==> src/rtl/controller_fifo_serializer.sv <==
// ============================================================================
// Module   : controller_fifo_serializer
// Purpose  : FIFO that takes a packet of wr_pkt entries per accepted write
//            and hands them out one entry per accepted read. Slice 0 of the
//            write packet is read first.
// Revision : 1.0 - initial release
//
// Parameters
//   abits  : address width, storage depth is 2**abits entries
//   dbits  : entry width in bits
//   wr_pkt : entries stored per accepted write (1 .. 2**abits)
//
// Ports
//   clk     in   system clock, rising edge
//   reset_n in   asynchronous active-low reset
//   wr      in   write request, accepted when full=0
//   rd      in   read request, accepted when empty=0
//   din     in   write packet, dbits*wr_pkt bits
//   dout    out  read data, registered, 1-cycle latency
//   empty   out  no entries stored
//   full    out  fewer than wr_pkt free entries
//   level   out  stored entry count, 0 .. 2**abits
//   ovf     out  sticky write-while-full flag  (CONTROLLER_FIFO_ERR_FLAGS_EN)
//   udf     out  sticky read-while-empty flag  (CONTROLLER_FIFO_ERR_FLAGS_EN)
//
// Build option
//   CONTROLLER_FIFO_ERR_FLAGS_EN : define to add the ovf/udf error flags.
// ============================================================================
`default_nettype none

module controller_fifo_serializer #(
  parameter int abits  = 4,
  parameter int dbits  = 2,
  parameter int wr_pkt = 4
) (
  input  logic                    clk,
  input  logic                    reset_n,
  input  logic                    wr,
  input  logic                    rd,
  input  logic [dbits*wr_pkt-1:0] din,
  output logic [dbits-1:0]        dout,
  output logic                    empty,
  output logic                    full,
  output logic [abits:0]          level
`ifdef CONTROLLER_FIFO_ERR_FLAGS_EN
  ,
  output logic                    ovf,
  output logic                    udf
`endif
);

  localparam int             depth    = 1 << abits;
  localparam logic [abits:0] depth_lv = (abits+1)'(depth);
  localparam logic [abits:0] pkt_lv   = (abits+1)'(wr_pkt);

  logic [dbits-1:0] mem [depth];
  logic [abits-1:0] wr_ptr;
  logic [abits-1:0] rd_ptr;
  logic [abits:0]   free_cnt;
  logic             wr_ok;
  logic             rd_ok;

  // Flags come straight from the registered level, so a simultaneous
  // read cannot make room for a write in the same cycle.
  assign free_cnt = depth_lv - level;
  assign empty    = (level == '0);
  assign full     = (free_cnt < pkt_lv);
  assign wr_ok    = wr & ~full;
  assign rd_ok    = rd & ~empty;

  // Storage is not reset; the pointers and level define what is valid.
  // The pointer sum wraps naturally, so a packet may straddle slot 0.
  always_ff @(posedge clk) begin : storage
    if (wr_ok && reset_n) begin
      for (int k = 0; k < wr_pkt; k++) begin
        mem[wr_ptr + abits'(k)] <= din[k*dbits +: dbits];
      end
    end
  end

  always_ff @(posedge clk or negedge reset_n) begin : control
    if (!reset_n) begin
      wr_ptr <= '0;
      rd_ptr <= '0;
      level  <= '0;
      dout   <= '0;
    end else begin
      if (wr_ok) begin
        wr_ptr <= wr_ptr + abits'(wr_pkt);
      end
      if (rd_ok) begin
        rd_ptr <= rd_ptr + 1'b1;
        dout   <= mem[rd_ptr];
      end
      // Net change is +wr_pkt, -1, or +wr_pkt-1 when both are accepted.
      level <= level + (wr_ok ? pkt_lv : '0) - {{abits{1'b0}}, rd_ok};
    end
  end

`ifdef CONTROLLER_FIFO_ERR_FLAGS_EN
  // Sticky until reset: record any attempt that the flags refused.
  always_ff @(posedge clk or negedge reset_n) begin : err_flags
    if (!reset_n) begin
      ovf <= 1'b0;
      udf <= 1'b0;
    end else begin
      if (wr && full) begin
        ovf <= 1'b1;
      end
      if (rd && empty) begin
        udf <= 1'b1;
      end
    end
  end
`endif

endmodule

`default_nettype wire

==> config.mk <==
export PLATFORM = asap7
export DESIGN_NAME = controller_fifo_serializer
export DESIGN_NICKNAME = d
export VERILOG_FILES = /design/src/rtl/controller_fifo_serializer.sv
export SDC_FILE = /design/constraint.sdc
export NUM_CORES = 1
export LEC_CHECK = 0
export BUFFER_PORTS_ARGS = -buffer_cell BUFx2_ASAP7_75t_R
export CORE_MARGIN = 3
export CORE_UTILIZATION = 31
export CORNER = TC
export CTS_BUF_LIST = BUFx8_ASAP7_75t_R
export DETAILED_ROUTE_END_ITERATION = 12
export PLACE_DENSITY = 0.54
export SYNTH_ARGS = -nofsm -noshare
export SYNTH_HDL_FRONTEND = slang
export SYNTH_SLANG_ARGS = --single-unit
==> constraint.sdc <==
# times in ps, capacitances in fF
create_clock -name clk -period 500 [get_ports clk]
set_clock_uncertainty 10 [all_clocks]
set_input_delay 50 -clock clk [delete_from_list [all_inputs] [get_ports clk]]
set_output_delay 50 -clock clk [all_outputs]
set_load 0.5 [all_outputs]
==> flow_metrics.tcl, run 1 <==
set metrics [dict create \
    use_m3_pct 4.696 \
    dpl_cell_area_um2 34.95 \
    avgRoutedWirePerCell_um 1.799 \
    relSlewSlack_pct 51.45 \
    cts-root-buf "BUFx8" \
    timing.rr.start "level[0]" \
    hold_violations 0 \
    power_uw 582.2 \
    grt_usage_pct 2.745 \
    fin_crit_sh_pct 68.32 \
    synth-seq-area-share_pct 43.64 \
    syn2layout_area_growth_pct 10.53 \
    timing.rr.end "level[4]" \
    status "finished, final reports clean" \
    rsz0062_at_grt "false" \
    fin_setup_tns_ps 0 \
    hpwl_um 431.9 \
    h-tree-depth 2 \
    drtAntennaViolNets 0 \
    synth_seq_cells 45 \
    synthDistinctLibCells 29 \
    crit_start "level[0]" \
    max_slew.worst_pin.slew_ps 155.3 \
    rows 37 \
    cts_setup_buffers 0 \
    crit_arrival_ps 365 \
    route.detailed.drc 0 \
    endpoint "level[4]" \
    finalCriticalPeriod_ps 341.6 \
    whs_ps 10.10 \
    routed_wl_um 590 \
    clockBufferDepth 2 \
    cts_tree "built" \
    crit_type "reg2reg" \
    synth_cells 224 \
    place_inst 319 \
    end_kind "flip-flop" \
    wl_m2_um 280 \
    reg2reg_slack_ps 158 \
    grt_use_m2_pct 6.713 \
    finalSetupViolCount 0 \
    avgSynthCellArea_um2 0.1459 \
    fp.dieArea_um2 264.6 \
    die_w_um 16.27 \
    syn_area_um2 32.67 \
    yosysWarningCount 1 \
    pin_count 21 \
    max_clock_freq_mhz 2927 \
    crit_fanout 6 \
    n_fill_cell 505 \
    drt-initial-drc-count 46 \
    die_y_um 16.27 \
    p_leak_nw 26.12 \
    cts_sinks 45 \
    core-area_um2 102.0 \
    min_path_type "in2async" \
    nNetsFinal 266 \
    final_cells 328 \
    crit_required_ps 523 \
    ir_drop_uv 3355 \
    finalMaxSlewViolations 0 \
    grt_pass1_vias 1799 \
    cap_viol_max_count 0 \
    place_congestion 0.5351 \
    grt_overflow 0 \
    first_pass_iters 2 \
    grtUsagem4_pct 1.211 \
    r2r_cells 8 \
    clk_pin_slew_worst_paths_ps 17 \
    power.density_nw_per_um2 16120 \
    drive_gt1_share_pct 40.55 \
    grt_max_degree 20 \
    clk_latency_ps 50 \
    grt_pass1_wl_um 945 \
    wl_m4_um 36 \
    diodes 0 \
    start_util_pct 32.05 \
    viasPerCell 5.957 \
    busiest_layer "M2" \
    start_kind "flip-flop" \
    wl_m3_um 254 \
    vias 1954 \
    port_buffers 20 \
    async_flop_share_pct 28.89 \
    ys.flop_type "DFFHQNx1" \
    cts_buffers 5 \
    post-route-cell-area_um2 36.11 \
]
==> cell usage in the layout, fill, tap and decap left out, types with 5 or more instances in the layout <==
cell type and instances:
AND2x2 22, AO21x1 19, BUFx2 21, BUFx8 5, DFFASRHQNx1 13, DFFHQNx1 32, INVx1 10, INVx2 5
NAND2x1 37, OA21x2 34, TIEHIx1 13, XNOR2x2 10
==> registers in the layout, summed over array words and instances (netlist names) <==
name    cells
rd_ptr      4
wr_ptr      2
mem        32
level       5
dout        2
==> critical path, cell delays in order, from the launching register on <==
cell	delay, ps
DFFASRHQNx1	86
NAND2x2	30
AND4x2	47
NOR3x1	24
AO21x1	32
OAI21x1	13
FAx1	23
XNOR2x2	31
XNOR2x2	28
==> cell type report <==
class                   count  area, µm²  area share, %
tie cells                  13     0.5686          1.574
repair buffers             21      1.531          4.239
clock buffers               5     0.8748          2.422
inverters                  14     0.6998          1.938
well taps                  74      2.158          5.975
multi-input cells         153      15.80          43.76
clock inverters             3     0.2187         0.6056
flip-flops and latches     45      14.26          39.48
==> how the worst min path moves through the flow <==
stage / end / cells after the start / slack (ps) / from
after floorplan: dout[0] / 0 / 19 / reset_n
after global placement: level[2] / 1 / 50 / reset_n
after detailed placement: level[3] / 1 / 51 / reset_n
after CTS: level[3] / 2 / 11 / reset_n
after global routing: level[3] / 2 / 10 / reset_n
final: level[3] / 2 / 10 / reset_n
==> cells in the mapped netlist, drive strengths merged, types with 2 or more instances <==
master | n | share of area (%)
AND4 | 4 | 1.3
DFFASRHQN | 13 | 15
NAND2 | 38 | 10
AOI22 | 4 | 1.8
AND2 | 22 | 5.9
OA21 | 34 | 11
NOR2 | 4 | 1.1
AO21 | 19 | 5.1
DFFHQN | 32 | 29
XNOR2 | 10 | 4.9
OR5 | 4 | 1.4
AND3 | 2 | 0.54
INV | 14 | 2.1
BUF | 11 | 5.7
AO221 | 4 | 1.8
OAI21 | 3 | 1.1
==> stage by stage <==
stage               util, %  worst slack [ps]
floorplan                 -             173.7
global placement      34.28             165.9
detailed placement    34.28             160.8
CTS                   35.42             158.5
global route          35.42             148.8
finish                35.42             158.4
==> per-layer routing <==
layer  share of wire, %  up-vias
M7                    0        -
M6                    0        0
M5                  3.1        0
M4                  6.1       16
M3                   43       48
M2                   47     1099
M1                    -      791
==> logic make-up (layout without fill, tap and decap cells) <==
family                   Yosys count  count (layout)  synth area share (%)
buffers and inverters             25              43                 7.854
adder cells (fa/ha/maj)            1               1                0.6247
XOR/XNOR                          10              10                 4.909
flip-flops                        45              45                 43.64
AND/OR/NAND/NOR                   78              78                 22.49
other                              1              13                0.1339
AO/OA/AOI/OAI                     64              64                 20.35
==> what timing repair did <==
item / 4_1_cts / 5_1_grt
gates resized for setup: 0 / 0
endpoints found under the hold margin: 13 / 0
hold buffers: 1 / 0
==> power by group <==
part / switching [mW] / total [mW] / leakage [nW] / internal (mW)
clock: 0.0374 / 0.0739 / 1.42 / 0.0365
sequential: 0.0520 / 0.252 / 9.61 / 0.200
combinational: 0.105 / 0.256 / 15.1 / 0.152
Power figures use the tool's default switching activity.
==> run 2: changes to the inputs <==
==> constraint.sdc (replaced) <==
# times in ps, capacitances in fF
create_clock -name clk -period 333 [get_ports clk]
set_clock_uncertainty 10 [all_clocks]
set_input_delay 33.3 -clock clk [delete_from_list [all_inputs] [get_ports clk]]
set_output_delay 33.3 -clock clk [all_outputs]
set_load 0.5 [all_outputs]
==> run 2 against run 1 <==
Against the previous run:
- flip-flop and latch count unchanged
- routed wire length grew 3.2%
- global-route usage is 0.095 points higher
- die area is the same
- non-clock buffer count increased by 15
- worst setup slack lost 150 ps
- power is 54% higher
- combinational power is 63% higher
- cell count is 4.6% higher
- count of clock-buffer cells in the layout unchanged
- critical path depth did not move
- hold slack worse by 8.4 ps
- critical path type unchanged
==> flow_metrics.tcl, run 2 (synthesized netlist as in run 1, its figures left out) <==
set metrics [dict create \
    h-tree-depth 2 \
    start_kind "flip-flop" \
    syn2layout_area_growth_pct 14.59 \
    place_inst 329 \
    largest_register_ffs 32 \
    finalCriticalPeriod_ps 322.3 \
    cts-root-buf "BUFx8" \
    largest-register "mem" \
    rsz0062_at_grt "false" \
    max_clock_freq_mhz 3103 \
    cts_buffers 5 \
    fp.dieArea_um2 264.6 \
    start_util_pct 32.05 \
    routed_wl_um 609 \
    port_buffers 20 \
    clk_latency_ps 49 \
    crit_fanout 3 \
    drtAntennaViolNets 0 \
    mostFrequentLayoutCell "NAND2x1" \
    whs_ps 1.683 \
    min_path_type "in2reg" \
    rows 37 \
    route.detailed.drc 0 \
    viasPerCell 5.886 \
    final_cell_mix "NAND2x1 (37), OA21x2 (34), DFFHQNx1 (32)" \
    status "finished, final reports clean" \
    end_kind "flip-flop" \
    crit_type "reg2reg" \
    fin_crit_sh_pct 96.78 \
    grt_pass1_wl_um 961 \
    wl_m4_um 38 \
    crit_arrival_ps 347 \
    avgRoutedWirePerCell_um 1.776 \
    fin_setup_tns_ps 0 \
    hold_violations 0 \
    grt_overflow 0 \
    grt_pass1_vias 1845 \
    die_w_um 16.27 \
    finalMaxSlewViolations 0 \
    wl_m2_um 297 \
    drt-initial-drc-count 31 \
    clk_pin_slew_worst_paths_ps 19 \
    relSlewSlack_pct 77.51 \
    clockBufferDepth 2 \
    max_slew.worst_pin.slew_ps 71.95 \
    core-area_um2 102.0 \
    nNetsFinal 281 \
    cts_sinks 45 \
    final_cells 343 \
    wl_m3_um 249 \
    pin_count 21 \
    first_pass_iters 2 \
    power_uw 899.0 \
    vias 2019 \
    place_congestion 0.5533 \
    cap_viol_max_count 0 \
    reg_top3 "mem x32, level x5, rd_ptr x4" \
    die_y_um 16.27 \
    grt_max_degree 19 \
    hpwl_um 448.7 \
    cts_tree "built" \
    diodes 0 \
    cts_resized 0 \
    crit_required_ps 357 \
    p_leak_nw 28.16 \
    finalSetupViolCount 0 \
    drive_gt1_share_pct 43.87 \
    ir_drop_uv 5134 \
    grt_usage_pct 2.840 \
    power.density_nw_per_um2 24010 \
]
==> run 2: cell count changes in the layout (fill, tap and decap cells not counted) <==
cell,delta
INVx2,-1
INVx5,+1
BUFx3,+13
BUFx2,+2
==> run 2: cell type report <==
cell class / count / area, µm²
timing repair buffer: 36 / 2.814
inverter: 14 / 0.6998
tap: 74 / 2.158
fill: 520 / 64.52
multi-input combinational: 153 / 15.80
sequential: 45 / 14.26
clock inverter: 3 / 0.2624
clock buffer: 5 / 0.8748
tie: 13 / 0.5686
==> run 2: report_power, final <==
group          switching (mW)  internal (mW)  leakage, nW  total, mW
Clock                  0.0588         0.0559         1.50      0.115
Combinational           0.173          0.244         17.0      0.417
Sequential             0.0668          0.300         9.61      0.367
Total                   0.299          0.600         28.2      0.899
==> run 2: repair_timing <==
item,in CTS,in global routing
setup buffers,0,3
hold endpoints to repair,13,4
setup endpoints to repair,0,1
hold buffers,2,1
==> run 2: critical path: stages (launching register included) <==
cell and delay [ps]:
DFFASRHQNx1 76, INVx4 16, AND5x2 37, AO21x1 28
AO21x1 27, OAI21x1 17, FAx1 26, XNOR2x2 42
XNOR2x2 28
==> run 2: worst paths after layout <==
check / from / end / slack (ps) / cells past startpoint
min: din[6] / mem[15][0] / 2 / 2
min reg2reg: mem[14][0] / mem[14][0] / 54 / 2
min in group asynchronous: reset_n / wr_ptr[3] / 6 / 3
max reg2reg: level[4] / level[4] / 11 / 8
max: level[4] / level[4] / 11 / 8
max in group asynchronous: reset_n / wr_ptr[2] / 281 / 3
==> run 2: stage by stage <==
step | util (%) | instance area (µm²) | worst slack (ps)
2_1_floorplan | - | 33.20 | 6.733
3_3_place_gp | 35.14 | 35.82 | 10.75
3_5_place_dp | 35.14 | 35.82 | 6.948
4_1_cts | 36.39 | 37.11 | 4.046
5_1_grt | 36.72 | 37.44 | 1.649
6_report | 36.72 | 37.44 | 10.73
==> run 2: layer usage <==
layer  vias up  part of all wire [%]  track usage, %
M1         821                     -               -
M2        1126                    49           7.197
M3          57                    41           4.651
M4          15                   6.2           1.152
M5           0                   3.8          0.9300
M6           0                     0               0
M7           -                     0               0
==> run 3: changes to the inputs <==
--- a/config.mk
+++ b/config.mk
@@ -5,12 +5,14 @@
 export SDC_FILE = /design/constraint.sdc
 export NUM_CORES = 1
 export LEC_CHECK = 0
+export ABC_AREA = 1
 export BUFFER_PORTS_ARGS = -buffer_cell BUFx2_ASAP7_75t_R
 export CORE_MARGIN = 3
 export CORE_UTILIZATION = 31
 export CORNER = TC
 export CTS_BUF_LIST = BUFx8_ASAP7_75t_R
 export DETAILED_ROUTE_END_ITERATION = 12
+export HOLD_SLACK_MARGIN = 8.0
 export PLACE_DENSITY = 0.54
 export SYNTH_ARGS = -nofsm -noshare
 export SYNTH_HDL_FRONTEND = slang
==> run 3 against run 2 <==
Against the previous run:
- via count up 21%
- synthesized cell count up 25%
- critical path depth stayed put
- final area rose by 18%
- power up 16%
- cell count rose by 20%
- highest routed layer unchanged
==> flow_metrics.tcl, run 3 <==
set metrics [dict create \
    ys.flop_type "DFFHQNx1" \
    grt_max_degree 25 \
    finalMaxSlewViolations 0 \
    min_path_type "in2async" \
    cts_setup_buffers 0 \
    synth_seq_cells 45 \
    n_fill_cell 615 \
    async_flop_share_pct 28.89 \
    finalSetupViolCount 0 \
    synth_most_common_cell "AO21x1" \
    largest-register "mem" \
    viasPerCell 5.961 \
    final_cell_mix "AO21x1 (43), OR3x1 (36), INVx1 (33)" \
    hold_violations 0 \
    die_w_um 17.07 \
    fp.dieArea_um2 291.4 \
    crit_arrival_ps 347 \
    fin_crit_sh_pct 93.79 \
    place_ws_ps 20.26 \
    vias 2450 \
    pin_count 21 \
    syn2layout_area_growth_pct 16.62 \
    start_kind "flip-flop" \
    core-area_um2 119.0 \
    avgRoutedWirePerCell_um 1.852 \
    cp_slowest_stage_delay_ps 81 \
    synth_cells 280 \
    die_y_um 17.07 \
    cp.depth 8 \
    first_pass_iters 3 \
    max_clock_freq_mhz 3202 \
    yosysWarningCount 1 \
    max_slew.worst_pin.slew_ps 101.9 \
    finalCriticalPeriod_ps 312.3 \
    crit_required_ps 368 \
    rows 40 \
    largest_register_ffs 32 \
    end_kind "flip-flop" \
    route.detailed.drc 0 \
    syn_area_um2 38.00 \
    crit_start "level[0]" \
    crit_buf_inv 0 \
    synthDistinctLibCells 28 \
    timing.rr.end "level[4]" \
    ys_top_cells_by_count "AO21x1 (43), OR3x1 (36), INVx1 (33)" \
    status "finished, final reports clean" \
    routed_wl_um 761 \
    fin_ws_ps 20.70 \
    grt_usage_pct 3.316 \
    p_leak_nw 30.89 \
    diodes 0 \
    drt-initial-drc-count 31 \
    rsz0062_at_grt "false" \
    relSlewSlack_pct 68.17 \
    reg2reg_slack_ps 21 \
    r2r_cells 8 \
    drtAntennaViolNets 0 \
    whs_ps 10.99 \
    reg_top3 "mem x32, level x5, rd_ptr x4" \
    yosysTopAreaCellShare_pct 24.56 \
    clk_pin_slew_worst_paths_ps 17 \
    grt_pass1_wl_mm 1.228 \
    synth-seq-area-share_pct 37.53 \
    power.density_nw_per_um2 23540 \
    ir_drop_uv 6587 \
    nNetsFinal 343 \
    ys_top_cells_by_area "DFFHQNx1 (25%), DFFASRHQNx1 (13%), AO21x1 (9.9%)" \
    grt_overflow 0 \
    place_congestion 0.5184 \
    avgSynthCellArea_um2 0.1357 \
    start_util_pct 31.94 \
    mostFrequentLayoutCell "AO21x1" \
    clockBufferDepth 2 \
    grt_pass1_vias 2307 \
    fin_setup_tns_ps 0 \
    final_util_pct 37.24 \
    cts_tree "built" \
    cts-root-buf "BUFx8" \
    crit_type "reg2reg" \
    port_buffers 20 \
    timing.rr.start "level[0]" \
    h-tree-depth 2 \
    synth_top_area_cell "DFFHQNx1" \
    drive_gt1_share_pct 31.12 \
    cap_viol_max_count 0 \
    cts_buffers 5 \
    worst_path_max_delay_cell "DFFASRHQNx1" \
    crit_top_cell "NAND2x2" \
    path_cells "NAND2x2 > NOR2x1 > NAND2x2 > NAND3x2 > XOR2x2 > AO21x1 > FAx1 > XNOR2x2" \
    clk_latency_ps 50 \
    crit_fanout 4 \
    power_mw 1.043 \
    cts_sinks 45 \
    crit_family "simple AND/OR/NAND/NOR gates" \
    hpwl_um 581.4 \
]
## run 3: routing by layer
metal  vias to the layer above  share of wire [%]  wire, µm  track usage (%)
M7                           -                  0         0                0
M1                         999                  -         -                -
M4                          23                5.8        44            1.043
M6                           0                  0         0                0
M3                          68                 48       363            6.217
M2                        1360                 43       326            7.812
M5                           0                3.5        27            1.031
## run 3: power breakdown
part	internal (mW)	switching, mW	total (mW)
sequential	0.308	0.0657	0.374
clock	0.0640	0.0573	0.121
combinational	0.258	0.289	0.548
## run 3: kinds of logic (layout without fill, tap and decap cells)
group | Yosys count | count (layout) | synth area share, %
adder cells (fa/ha/maj) | 1 | 1 | 0.5372
XOR/XNOR | 10 | 10 | 4.221
other | 1 | 13 | 0.1151
AO/OA/AOI/OAI | 72 | 72 | 18.50
AND/OR/NAND/NOR | 105 | 105 | 32.23
flip-flops | 45 | 45 | 37.53
buffers and inverters | 46 | 85 | 6.869
## run 3: what timing repair did
item / CTS / global route
gates resized for setup: 0 / 0
hold buffers: 10 / 0
hold endpoints to repair: 21 / 0
## run 3: layout make-up
| class | instances | area (µm²) | area share (%) |
|---|---|---|---|
| clock buffers | 6 | 1.050 | 2.369 |
| clock inverters | 2 | 0.1604 | 0.3620 |
| inverters | 36 | 1.706 | 3.850 |
| multi-input cells | 188 | 21.08 | 47.58 |
| flip-flops and latches | 45 | 14.26 | 32.18 |
| well taps | 80 | 2.333 | 5.265 |
| tie cells | 13 | 0.5686 | 1.283 |
| repair buffers | 41 | 3.149 | 7.108 |
## run 3: how the worst max path moves through the flow
| stage | endpoint | slack [ps] |
|---|---|---|
| after global routing | mem[5][1] | 7 |
| final | level[4] | 21 |
| after floorplan | level[4] | 20 |
| after detailed placement | level[4] | 20 |
| after CTS | level[4] | 19 |
| after global placement | level[4] | 20 |
## run 3: worst register-to-register path: stages (launching register included)
cell and delay (ps):
DFFASRHQNx1 81, NAND2x2 31, NOR2x1 27, NAND2x2 22, NAND3x2 12, XOR2x2 30
AO21x1 27, FAx1 25, XNOR2x2 41
## run 3: per-stage QoR
step | cells | area (µm²)
after floorplan | 292 | 38.52
after global placement | 393 | 42.37
after detailed placement | 393 | 42.37
after CTS | 411 | 44.31
after global routing | 411 | 44.31
final | 411 | 44.31
